[src/rtl/modulo_pkg.sv]
// Shared types and the conditional-subtract remainder step for the mod-N serializer/detector pair.
package modulo_pkg;

   localparam int unsigned MODULUS_DEFAULT = 5;
   localparam int unsigned REM_W           = 3;
   localparam int unsigned STEP_W          = REM_W + 1;

   typedef logic [REM_W-1:0] rem_t;

   typedef enum logic [1:0] {
      IDLE,
      SHIFT,
      FLUSH
   } ser_state_t;

   // (2r + b) mod modulus; r < modulus keeps 2r + b below 2*modulus, so one subtract suffices
   function automatic rem_t rem_step(input rem_t r, input logic b, input int unsigned modulus);
      logic [STEP_W-1:0] w_t;
      w_t = {r, b};
      if (w_t >= STEP_W'(modulus)) begin
         w_t = w_t - STEP_W'(modulus);
      end
      return w_t[REM_W-1:0];
   endfunction

endpackage

[src/rtl/modulo_stream_serializer_if.sv]
// Word-in / bitstream-out bundle of the mod-N stream serializer.
interface modulo_stream_serializer_if #(
   parameter int unsigned WIDTH = 8
);

   logic                 in_valid;
   logic [WIDTH-1:0]     in_data;
   logic                 in_ready;
   logic                 serial_bit;
   logic                 bit_valid;
   logic                 frame_start;
   logic                 frame_end;
   modulo_pkg::rem_t     final_rem;
   logic                 rem_valid;

   modport master (
      output in_valid,
      output in_data,
      input  in_ready,
      input  serial_bit,
      input  bit_valid,
      input  frame_start,
      input  frame_end,
      input  final_rem,
      input  rem_valid
   );

   modport slave (
      input  in_valid,
      input  in_data,
      output in_ready,
      output serial_bit,
      output bit_valid,
      output frame_start,
      output frame_end,
      output final_rem,
      output rem_valid
   );

endinterface

[src/rtl/modulo_rem_accum.sv]
// Registered running remainder of an MSB-first bitstream; clear wins over step.
module modulo_rem_accum
   import modulo_pkg::*;
#(
   parameter int unsigned MODULUS = MODULUS_DEFAULT
) (
   input  logic clk,
   input  logic rst_n,
   input  logic i_clear,
   input  logic i_step,
   input  logic i_bit,
   output rem_t o_rem
);

   rem_t r_rem;

   always_ff @(posedge clk or negedge rst_n) begin
      if (!rst_n) begin
         r_rem <= '0;
      end else if (i_clear) begin
         r_rem <= '0;
      end else if (i_step) begin
         r_rem <= rem_step(r_rem, i_bit, MODULUS);
      end
   end

   assign o_rem = r_rem;

endmodule

[src/rtl/modulo_stream_serializer.sv]
// Serialises accepted words MSB-first with frame strobes and reports word mod MODULUS per frame.
// MODSER_BACKTOBACK_EN: accept the next word on the frame_end cycle and skip FLUSH (zero-gap stream).
module modulo_stream_serializer
   import modulo_pkg::*;
#(
   parameter int unsigned WIDTH   = 8,
   parameter int unsigned MODULUS = MODULUS_DEFAULT
) (
   input  logic                       clock,
   input  logic                       reset,
   modulo_stream_serializer_if.slave  bus
);

   localparam int unsigned     CNT_W = (WIDTH > 1) ? $clog2(WIDTH) : 1;
   localparam logic [CNT_W-1:0] LAST = CNT_W'(WIDTH - 1);
`ifdef MODSER_BACKTOBACK_EN
   localparam logic BTB = 1'b1;
`else
   localparam logic BTB = 1'b0;
`endif

   ser_state_t        r_state;
   logic [WIDTH-1:0]  r_shift;
   logic [CNT_W-1:0]  r_cnt;
   logic              r_in_ready;
   logic              r_serial_bit;
   logic              r_bit_valid;
   logic              r_frame_start;
   logic              r_frame_end;
   logic              r_rem_valid;
   rem_t              r_final_rem;

   logic              w_accept;
   logic              w_last;
   logic              w_step;
   logic [CNT_W-1:0]  w_cnt_nxt;
   rem_t              w_rem;
   rem_t              w_rem_done;

   assign w_accept   = bus.in_valid && r_in_ready;
   assign w_last     = (r_state == SHIFT) && (r_cnt == LAST);
   assign w_step     = (r_state == SHIFT);
   assign w_cnt_nxt  = r_cnt + 1'b1;
   // remainder including the bit on the wire this cycle
   assign w_rem_done = rem_step(w_rem, r_serial_bit, MODULUS);

   modulo_rem_accum #(
      .MODULUS (MODULUS)
   ) u_accum (
      .clk     (clock),
      .rst_n   (reset),
      .i_clear (w_accept),
      .i_step  (w_step),
      .i_bit   (r_serial_bit),
      .o_rem   (w_rem)
   );

   always_ff @(posedge clock or negedge reset) begin
      if (!reset) begin
         r_state       <= IDLE;
         r_shift       <= '0;
         r_cnt         <= '0;
         r_in_ready    <= 1'b1;
         r_serial_bit  <= 1'b0;
         r_bit_valid   <= 1'b0;
         r_frame_start <= 1'b0;
         r_frame_end   <= 1'b0;
         r_rem_valid   <= 1'b0;
         r_final_rem   <= '0;
      end else begin
         r_rem_valid <= 1'b0;
         if (w_accept) begin
            // new frame: k=0 bit goes out next cycle
            r_state       <= SHIFT;
            r_shift       <= bus.in_data << 1;
            r_serial_bit  <= bus.in_data[WIDTH-1];
            r_cnt         <= '0;
            r_bit_valid   <= 1'b1;
            r_frame_start <= 1'b1;
            r_frame_end   <= (LAST == '0);
            r_in_ready    <= BTB && (LAST == '0);
            if (w_last) begin
               r_final_rem <= w_rem_done;
               r_rem_valid <= 1'b1;
            end
         end else begin
            case (r_state)
               SHIFT: begin
                  if (w_last) begin
                     r_state       <= FLUSH;
                     r_serial_bit  <= 1'b0;
                     r_bit_valid   <= 1'b0;
                     r_frame_start <= 1'b0;
                     r_frame_end   <= 1'b0;
                     r_in_ready    <= 1'b0;
                     r_final_rem   <= w_rem_done;
                     r_rem_valid   <= 1'b1;
                  end else begin
                     r_cnt         <= w_cnt_nxt;
                     r_shift       <= r_shift << 1;
                     r_serial_bit  <= r_shift[WIDTH-1];
                     r_frame_start <= 1'b0;
                     r_frame_end   <= (w_cnt_nxt == LAST);
                     r_in_ready    <= BTB && (w_cnt_nxt == LAST);
                  end
               end
               FLUSH: begin
                  r_state    <= IDLE;
                  r_in_ready <= 1'b1;
               end
               default: ;
            endcase
         end
      end
   end

   assign bus.in_ready    = r_in_ready;
   assign bus.serial_bit  = r_serial_bit;
   assign bus.bit_valid   = r_bit_valid;
   assign bus.frame_start = r_frame_start;
   assign bus.frame_end   = r_frame_end;
   assign bus.final_rem   = r_final_rem;
   assign bus.rem_valid   = r_rem_valid;

endmodule

[src/flat_wrapper.sv]
// flat-port wrapper written by rule: the top's interface ports become plain ports
module modulo_stream_serializer_flat import modulo_pkg::*;
#(
   parameter int unsigned WIDTH   = 8,
   parameter int unsigned MODULUS = MODULUS_DEFAULT
)
  (clock, reset, bus_in_valid, bus_in_data, bus_in_ready, bus_serial_bit, bus_bit_valid, bus_frame_start, bus_frame_end, bus_final_rem, bus_rem_valid);
  modulo_stream_serializer_if #(.WIDTH(WIDTH)) bus_i ();
  input  logic clock;
  input  logic reset;
  input wire logic [$bits(bus_i.in_valid)-1:0] bus_in_valid;
  input wire logic [$bits(bus_i.in_data)-1:0] bus_in_data;
  output wire logic [$bits(bus_i.in_ready)-1:0] bus_in_ready;
  output wire logic [$bits(bus_i.serial_bit)-1:0] bus_serial_bit;
  output wire logic [$bits(bus_i.bit_valid)-1:0] bus_bit_valid;
  output wire logic [$bits(bus_i.frame_start)-1:0] bus_frame_start;
  output wire logic [$bits(bus_i.frame_end)-1:0] bus_frame_end;
  output wire logic [$bits(bus_i.final_rem)-1:0] bus_final_rem;
  output wire logic [$bits(bus_i.rem_valid)-1:0] bus_rem_valid;
  assign bus_i.in_valid = bus_in_valid;
  assign bus_i.in_data = bus_in_data;
  assign bus_in_ready = bus_i.in_ready;
  assign bus_serial_bit = bus_i.serial_bit;
  assign bus_bit_valid = bus_i.bit_valid;
  assign bus_frame_start = bus_i.frame_start;
  assign bus_frame_end = bus_i.frame_end;
  assign bus_final_rem = bus_i.final_rem;
  assign bus_rem_valid = bus_i.rem_valid;
  modulo_stream_serializer #(.WIDTH(WIDTH), .MODULUS(MODULUS)) u_core (.clock(clock), .reset(reset), .bus(bus_i));
endmodule
[config.mk]
export PLATFORM = asap7
export DESIGN_NAME = modulo_stream_serializer_flat
export DESIGN_NICKNAME = d
export VERILOG_FILES = /design/src/rtl/modulo_pkg.sv /design/src/rtl/modulo_stream_serializer_if.sv /design/src/rtl/modulo_rem_accum.sv /design/src/rtl/modulo_stream_serializer.sv /design/src/flat_wrapper.sv
export SDC_FILE = /design/constraint.sdc
export NUM_CORES = 1
export LEC_CHECK = 0
export BUFFER_PORTS_ARGS = -buffer_cell BUFx2_ASAP7_75t_R
export CORE_MARGIN = 1
export CORE_UTILIZATION = 43
export CORNER = WC
export CTS_BUF_LIST = BUFx4_ASAP7_75t_R BUFx8_ASAP7_75t_R BUFx16f_ASAP7_75t_R
export DETAILED_ROUTE_END_ITERATION = 10
export PLACE_DENSITY = 0.74
export REMOVE_ABC_BUFFERS = 1
export SETUP_SLACK_MARGIN = 5.0
export SLEW_MARGIN = 30
export SYNTH_ARGS = -nofsm -noshare
export SYNTH_HDL_FRONTEND = slang
export SYNTH_HIERARCHICAL = 1
export SYNTH_MINIMUM_KEEP_SIZE = 0
export SYNTH_SLANG_ARGS = --single-unit
[constraint.sdc]
# times in ps, capacitances in fF
create_clock -name clock -period 530 [get_ports clock]
set_input_delay 53 -clock clock [delete_from_list [all_inputs] [get_ports clock]]
set_output_delay 53 -clock clock [all_outputs]
set_load 1 [all_outputs]
==> results.json, run 1 <==
{
  "tritoncts": "built",
  "die_x_um": 9.21,
  "setup_tns_ps": 0,
  "p_switching_uw": 14.3,
  "reg2reg_setup_slack_ps": 162,
  "netlist_area_um2": 22.4,
  "rr_worst_depth": 3,
  "stdcell_count": 240,
  "grt_max_degree": 25,
  "wl_per_cell_um": 1.55,
  "initial_core_util": 0.443,
  "min_period_over_period": 0.695,
  "path_class": "reg2reg",
  "clk_latency_ps": 76,
  "powerDensity_nw_per_um2": 1840,
  "grt-ovfl-total": 0,
  "worstSetupStartpointType": "register",
  "slew_headroom": 0.470,
  "reg2reg_from": "u_core/r_cnt[0]",
  "num_antenna_cells": 0,
  "period_minus_slack_ps": 368,
  "dpl.cell_count": 236,
  "yosys_warnings": 34,
  "ctsHoldBuffers": 1,
  "rows": 26,
  "h-tree-depth": 1,
  "fillers": 267,
  "fmax_mhz": 2720,
  "crit_arrival_ps": 443,
  "slew_violations": 0,
  "tightest_slew_ps": 170,
  "dieArea_um2": 84.8,
  "cp.required_ps": 605,
  "crit_path_end_kind": "register",
  "dr.first_iter.drc_count": 45,
  "timing.max_cap.violations": 0,
  "syn_to_final_growth_pct": 15.6,
  "status": "finished, final reports clean",
  "synthArstFlopShare": 1.00,
  "ant_nets": 0,
  "r2r-end": "u_core/bus.bit_valid",
  "endpoint": "u_core/bus.bit_valid",
  "finalSetupViolations": 0,
  "drtPass1Iterations": 3,
  "synth_ff_type": "DFFASRHQNx1",
  "clock_sinks": 24,
  "place.detailed.hpwl_um": 270,
  "drc": 0,
  "skew_ps": 4.88,
  "cts_root_buf": "BUFx4",
  "switching_share": 0.300,
  "final_nets": 201,
  "grt_util_all_layers": 0.0559,
  "cts_setup_buffers": 0,
  "synthCells": 151,
  "internal-power_uw": 33.1,
  "num_vias": 1463,
  "coreArea_um2": 50.4,
  "setup_slack_ps": 162,
  "viasPerCell": 6.10,
  "ys_types": 32,
  "p_seq_frac": 0.507,
  "drive_gt1_frac": 0.388,
  "critPathLaunch": "u_core/r_cnt[0]",
  "synth_seq_cells": 24,
  "clkTransAtPathRegs_ps": 36,
  "avgSynthCellArea_um2": 0.148,
  "rsz0062_at_grt": "no",
  "cts_buffers": 3,
  "hold_viol_final": 0,
  "cts_max_path_buffers": 2,
  "pwr-share-comb": 0.072,
  "grt_pass1_vias": 1350,
  "seq_area_frac_synth": 0.407,
  "pin_count": 20,
  "dp_slack_ps": 163,
  "path_max_fanout": 9,
  "portBuffers": 19,
  "cellLeakagePower_uw": 0.285,
  "gp_congestion": 0.505,
  "die_h_um": 9.21,
  "routed_wl_um": 371,
  "grt_pass1_wl_um": 618,
  "cts_resized": 0,
  "clock_power_share": 0.421,
  "hp-class": "in2reg",
  "vdd_drop_max_v": 0.000813
}
## how the worst min path moves through the flow
stage,from,end,slack [ps],cells after the start
after floorplan,reset,u_core/bus.in_ready,10,0
after global placement,u_core/bus.frame_start,u_core/bus.frame_start,83,1
after detailed placement,u_core/bus.frame_start,u_core/bus.frame_start,86,1
after CTS,bus_in_data[0],u_core/r_shift[1],11,2
after global routing,bus_in_data[0],u_core/r_shift[1],10,2
final,bus_in_data[0],u_core/r_shift[1],11,2
## registers in the layout, summed over array words and instances (netlist names)
name                    flops
u_core/bus.frame_start      1
u_core/bus.bit_valid        1
u_core/r_cnt                3
u_core/bus.in_ready         1
u_core/r_state              2
u_core/r_shift              7
u_core/bus.frame_end        1
u_core/bus.rem_valid        1
u_core/bus.final_rem        3
u_core/bus.serial_bit       1
u_core/u_accum/o_rem        3
## cell usage after synthesis (2+ instances only)
master,number,share of area
INVx1,25,0.049
DFFASRHQNx1,24,0.41
AO31x2,14,0.15
AND3x1,11,0.043
OA21x2,10,0.046
BUFx2,8,0.026
OR4x1,6,0.027
AO21x1,5,0.020
OA211x2,5,0.026
AOI21x1,4,0.021
INVx2,4,0.010
OA31x2,4,0.039
OR3x1,4,0.016
AND2x2,2,0.0078
AO21x2,2,0.0091
BUFx3,2,0.0078
BUFx6f,2,0.013
NAND2x1,2,0.0078
NOR2x1,2,0.0078
OAI21x1,2,0.010
TIEHIx1,2,0.0039
## critical path, cell delays in order, from the launching register on
cell         delay [ps]
DFFASRHQNx1         129
OR3x1               104
OR3x2                88
AO21x2               46
## power by group through the flow
stage	clock (µW)	sequential (µW)	combinational, µW
2_1_floorplan	0	24.9	1.29
3_3_place_gp	0	24.9	3.28
3_5_place_dp	0	24.9	3.28
4_1_cts	20.3	24.1	3.39
5_1_grt	21.3	24.1	3.72
6_report	20.1	24.1	3.43
## cells by family after synthesis
kind of cell,Yosys count,share of synthesized area
AOI/OAI and AO/OA,48,0.329
buffers and inverters,43,0.115
DFF,24,0.407
other,2,0.00391
and+or+nand+nor,34,0.145
## placed cells by master (no fill, tap or decap), types with 2 or more instances in the layout
master,n
AOI21x1,4
AO21x1,5
AND3x1,11
OR4x1,6
INVx1,25
AO31x2,14
OAI21x1,2
AND2x2,2
OA211x2,5
BUFx4,3
INVx2,4
TIEHIx1,24
OR3x1,4
BUFx2,24
OA31x2,4
NAND2x1,2
AO21x2,2
DFFASRHQNx1,24
NOR2x1,2
OA21x2,10
## stage by stage
step	hold WS [ps]	area, µm²	power [µW]	util
4_1_cts	11.0	25.8	47.8	0.512
6_report	11.2	25.8	47.6	0.512
2_1_floorplan	10.2	22.3	26.2	-
3_5_place_dp	85.6	25.5	28.2	0.505
5_1_grt	9.52	25.8	49.1	0.512
3_3_place_gp	83.3	25.5	28.2	0.505
## final cells by class
cell class | count | area [µm²] | share of cell area
Tap cell | 52 | 1.52 | 0.0587
Inverter | 31 | 1.52 | 0.0587
Sequential cell | 24 | 9.10 | 0.352
Tie cell | 24 | 1.05 | 0.0406
Multi-Input combinational cell | 82 | 10.6 | 0.410
Timing Repair Buffer | 24 | 1.75 | 0.0677
Clock buffer | 3 | 0.306 | 0.0119
## per-layer routing
layer / share of wire / up-vias / GRT usage / wire (µm)
M2: 0.43 / 807 / 0.136 / 158
M5: 0.013 / 0 / 0.0154 / 5
M3: 0.46 / 78 / 0.104 / 171
M6: 0 / 0 / 0 / 0
M7: 0 / - / 0 / 0
M4: 0.094 / 7 / 0.0185 / 35
M1: - / 571 / - / -
(Power assumes the default switching activity.)
==> run 2, diff against run 1 <==
clock period = 360 ps   (was 530 ps; I/O delays follow)
==> run 2 against run 1 <==
Worst setup slack lost 140 ps; register-to-register slack worse by 130 ps; critical path depth unchanged; first-iteration DRC count shrank 80%; clock skew barely moved; power grew 53%; critical path type is now reg2out; largest cell class unchanged; largest power group unchanged; highest routed layer unchanged.
==> results.json, run 2 (synthesis gave the netlist of run 1 again) <==
{
  "grt-ovfl-total": 0,
  "fmax_mhz": 2960,
  "path_class": "reg2out",
  "wl_per_cell_um": 1.44,
  "cellLeakagePower_uw": 0.307,
  "die_x_um": 9.21,
  "tritoncts": "built",
  "dr.first_iter.drc_count": 9,
  "rows": 26,
  "syn_to_final_growth_pct": 20.5,
  "timing.max_cap.violations": 0,
  "dieArea_um2": 84.8,
  "grt_util_all_layers": 0.0552,
  "setup_slack_ps": 22.7,
  "final_common_cell": "BUFx2",
  "cts_max_path_buffers": 2,
  "rsz0062_at_grt": "no",
  "drive_gt1_frac": 0.438,
  "clk_latency_ps": 77,
  "min_period_over_period": 0.937,
  "slew_violations": 0,
  "dp_slack_ps": 37.5,
  "utilization": 0.534,
  "gp_congestion": 0.510,
  "hp-class": "in2async",
  "portBuffers": 19,
  "largest_reg_flops": 7,
  "clkTransAtPathRegs_ps": 39,
  "period_minus_slack_ps": 337,
  "final_cell_mix": "BUFx2 (38), INVx1 (24), DFFASRHQNx1 (24), TIEHIx1 (24), AO31x2 (14)",
  "hold_ws_ps": 2.53,
  "rr_worst_depth": 4,
  "grt_max_degree": 25,
  "skew_ps": 4.84,
  "hold_viol_final": 0,
  "die_h_um": 9.21,
  "num_vias": 1512,
  "clock_sinks": 24,
  "crit_arrival_ps": 301,
  "status": "finished, final reports clean",
  "drtPass1Iterations": 2,
  "pin_count": 20,
  "grt_pass1_wl_um": 616,
  "crit_path_end_kind": "primary output",
  "tightest_slew_ps": 168,
  "cp.required_ps": 324,
  "grt_pass1_vias": 1377,
  "path_max_fanout": 9,
  "h-tree-depth": 1,
  "slew_headroom": 0.476,
  "viasPerCell": 5.93,
  "ant_nets": 0,
  "setup_tns_ps": 0,
  "drc": 0,
  "fillers": 267,
  "vdd_drop_max_v": 0.00106,
  "coreArea_um2": 50.4,
  "top_register": "u_core/r_shift",
  "powerDensity_nw_per_um2": 2700,
  "worstSetupStartpointType": "register",
  "final_nets": 215,
  "initial_core_util": 0.443,
  "cts_buffers": 3,
  "routed_wl_um": 366,
  "num_antenna_cells": 0,
  "cts_root_buf": "BUFx4",
  "place.detailed.hpwl_um": 276,
  "finalSetupViolations": 0
}
==> run 2: area by class of cell <==
cell class                 count  area (µm²)  area share
inverter                      31        1.53      0.0568
multi-input combinational     82        10.6       0.393
sequential                    24        9.10       0.338
timing repair buffer          38        2.77       0.103
clock buffer                   3       0.306      0.0114
tap                           52        1.52      0.0563
tie                           24        1.05      0.0390
clock inverter                 1      0.0729     0.00271
==> run 2: worst paths after layout <==
kind | from | end | slack [ps]
setup / recovery | u_core/bus.in_ready | bus_in_ready | 23
hold / removal | reset | u_core/bus.final_rem[0] | 3
setup reg to reg | u_core/r_cnt[1] | u_core/r_shift[5] | 29
hold reg to reg | u_core/bus.frame_start | u_core/bus.frame_start | 82
max in group asynchronous | reset | u_core/bus.in_ready | 274
min in group clock | bus_in_valid | u_core/r_shift[1] | 7
==> run 2: timing repair <==
item / 4_1_cts / 5_1_grt
setup buffers: 0 / 0
setup endpoints to repair: 0 / 1
endpoints found under the hold margin: 30 / 0
hold buffers: 8 / 0
gates resized for setup: 0 / 1
==> run 2: report_power, final <==
part	internal, µW	switching, µW
Sequential	35.4	0
Combinational	2.12	3.58
Clock	12.8	18.6
Total	50.3	22.2
==> run 2: routing by layer <==
metal | track usage | wire [µm] | up-vias
M1 | - | - | 600
M2 | 0.131 | 159 | 848
M3 | 0.104 | 174 | 55
M4 | 0.0271 | 28 | 9
M5 | 0.00695 | 4 | 0
M6 | 0 | 0 | 0
M7 | 0 | 0 | -
==> run 2: worst max-delay path, cell delays in order (launching register included) <==
cell and delay, ps:
DFFASRHQNx1 117, INVx2 23, BUFx2 46, BUFx2 37
==> run 2: stage by stage <==
stage / power [µW] / instances / instance area [µm²]
after floorplan: 38.4 / 161 / 22.3
after CTS: 73.6 / 255 / 26.9
after global placement: 41.4 / 243 / 26.0
after global routing: 75.8 / 255 / 26.9
final: 72.8 / 255 / 26.9
after detailed placement: 41.4 / 243 / 26.0
==> run 3, diff against run 2 <==
ABC_AREA = 1   (was not set)
CTS_CLUSTER_DIAMETER = 5   (was not set)
==> run 3 against run 2 <==
Combinational power rose to 31 times the previous value; clock skew shrank 0.38 ps; critical path type is now reg2reg; synthesized cell count grew 4.6%; power grew to 4.6 times the previous value; first-iteration DRC count rose to 2.8 times the previous value.
==> results.json, run 3 <==
{
  "grt_util_all_layers": 0.0564,
  "tightest_slew_ps": 165,
  "crit_arrival_ps": 393,
  "period_minus_slack_ps": 342,
  "largest_reg_flops": 7,
  "multiInputGateArea_um2": 9.87,
  "reg2reg_from": "u_core/r_cnt[0]",
  "clkTransAtPathRegs_ps": 41,
  "clock_sinks": 24,
  "coreArea_um2": 46.7,
  "synth_fa_ha_area_frac": 0,
  "rows": 25,
  "synth_area_leaders": "DFFASRHQNx1 (44%), NAND2x1 (14%), OAI21x1 (12%)",
  "cts_resized": 0,
  "fmax_mhz": 2920,
  "path_common_cell": "NAND2x1",
  "area.sequential_um2": 9.10,
  "num_antenna_cells": 0,
  "synthXorXnorAreaFrac": 0,
  "synth_area_leader_cell": "DFFASRHQNx1",
  "routed_wl_um": 341,
  "crit_path_top_delay_cell": "DFFASRHQNx1",
  "path_class": "reg2reg",
  "pin_count": 20,
  "place_area_um2": 24.9,
  "avgSynthCellArea_um2": 0.132,
  "drc": 0,
  "drtPass1Iterations": 2,
  "grt_pass1_wl_um": 574,
  "syn_to_final_growth_pct": 21.9,
  "die_h_um": 8.96,
  "seq_area_frac_synth": 0.437,
  "fillers": 268,
  "worstSetupStartpointType": "register",
  "h-tree-depth": 1,
  "dr.first_iter.drc_count": 25,
  "rsz0062_at_grt": "no",
  "critPathLaunch": "u_core/r_cnt[0]",
  "m3_length_um": 175,
  "yosys_warnings": 34,
  "ant_nets": 0,
  "slew_headroom": 0.484,
  "viasPerCell": 5.42,
  "synth_compound_area_frac": 0.213,
  "drive_gt1_frac": 0.245,
  "slew_violations": 0,
  "crit_path_end_kind": "register",
  "num_vias": 1399,
  "timing.max_cap.violations": 0,
  "cts_setup_buffers": 0,
  "ctsHoldBuffers": 2,
  "final_common_cell": "NAND2x1",
  "wl_m4_um": 21,
  "powerDensity_nw_per_um2": 13100,
  "wl_per_cell_um": 1.32,
  "status": "finished, final reports clean",
  "synth.top_cell.area_share": 0.437,
  "synth_seq_cells": 24,
  "cts_max_path_buffers": 2,
  "grt-ovfl-total": 0,
  "grt_pass1_vias": 1332,
  "setup_tns_ps": 0,
  "critPathMaxStageDelay_ps": 125,
  "cts_buffers": 3,
  "initial_core_util": 0.447,
  "ys_types": 22,
  "synthCells": 158,
  "final_cell_mix": "NAND2x1 (33), INVx1 (25), BUFx2 (24), DFFASRHQNx1 (24), TIEHIx1 (24)",
  "synth_ff_type": "DFFASRHQNx1",
  "hold_viol_final": 0,
  "crit_buf_inv": 1,
  "place.detailed.hpwl_um": 272,
  "dieArea_um2": 80.3,
  "tritoncts": "built",
  "post_synth_and_or_nand_nor_area_fraction": 0.261,
  "dp_slack_ps": 23.3,
  "min_period_over_period": 0.950,
  "final_design_area_no_fill_um2": 25.4,
  "synth.most_common_cell": "NAND2x1",
  "setup_slack_ps": 18.1,
  "critPathTopFamily": "flip-flops",
  "final_nets": 220,
  "finalSetupViolations": 0,
  "portBuffers": 19,
  "path_max_fanout": 6,
  "synth_comb_area_leader": "simple AND/OR/NAND/NOR gates",
  "cp.required_ps": 411,
  "synth_commonest_cells": "NAND2x1 (33), INVx1 (25), DFFASRHQNx1 (24)",
  "synthArstFlopShare": 1.00,
  "netlist_area_um2": 20.8,
  "hp-class": "in2async",
  "cellLeakagePower_uw": 0.238,
  "grt_max_degree": 25,
  "top_register": "u_core/r_shift",
  "gp_congestion": 0.483,
  "die_x_um": 8.96,
  "cts_root_buf": "BUFx4",
  "vdd_drop_max_v": 0.00285,
  "wl_m2_um": 136,
  "skew_ps": 4.47,
  "crit_chain": "INVx1, NAND2x1, AOI21x1, NAND2x1, NAND2x1",
  "clk_latency_ps": 78
}
## run 3: final cells by class
class	count	share of cell area
clock buffer	3	0.0121
timing repair buffer	26	0.0781
sequential	24	0.358
tap	50	0.0574
inverter	32	0.0614
multi-input combinational	98	0.389
clock inverter	1	0.00287
tie	24	0.0413
## run 3: cell families after synthesis
logic type      Yosys count
compound gates           40
flops                    24
buf+inv                  34
simple gates             58
other cells               2
## run 3: worst paths after layout
kind                            slack [ps]  cells past startpoint                      end
worst max-delay path                    18                      5        u_core/r_shift[4]
worst min-delay path                     1                      2  u_core/u_accum/o_rem[2]
worst max register to register          18                      5        u_core/r_shift[4]
worst min register to register          84                      1        u_core/r_shift[1]
max in group asynchronous              276                      2      u_core/bus.in_ready
min in group clock                       4                      4        u_core/r_shift[1]
## run 3: stage by stage
step / instances / total power [µW] / hold slack (ps) / util
5_1_grt: 258 / 348 / 2.10 / 0.544
3_3_place_gp: 252 / 301 / 66.7 / 0.533
4_1_cts: 258 / 335 / 2.61 / 0.544
2_1_floorplan: 178 / 270 / -6.84 / -
3_5_place_dp: 252 / 303 / 67.8 / 0.533
6_report: 258 / 333 / 1.03 / 0.544
## run 3: per-layer routing
layer  global-route usage  vias up  share of wire
M5                 0.0159        0          0.023
M6                      0        0              0
M4                 0.0178       12          0.062
M7                      0        -              0
M3                  0.122       49           0.51
M1                      -      562              -
M2                  0.117      776           0.40
## run 3: report_power, final
group / switching [µW] / internal, µW / total [µW]
Sequential: 23.1 / 93.4 / 117
Clock: 19.7 / 12.8 / 32.5
Combinational: 111 / 73.1 / 184
## run 3: worst register-to-register path, stage delays in order, from the launching register on
cell,delay (ps)
DFFASRHQNx1,125
INVx1,42
NAND2x1,33
AOI21x1,61
NAND2x1,29
NAND2x1,25
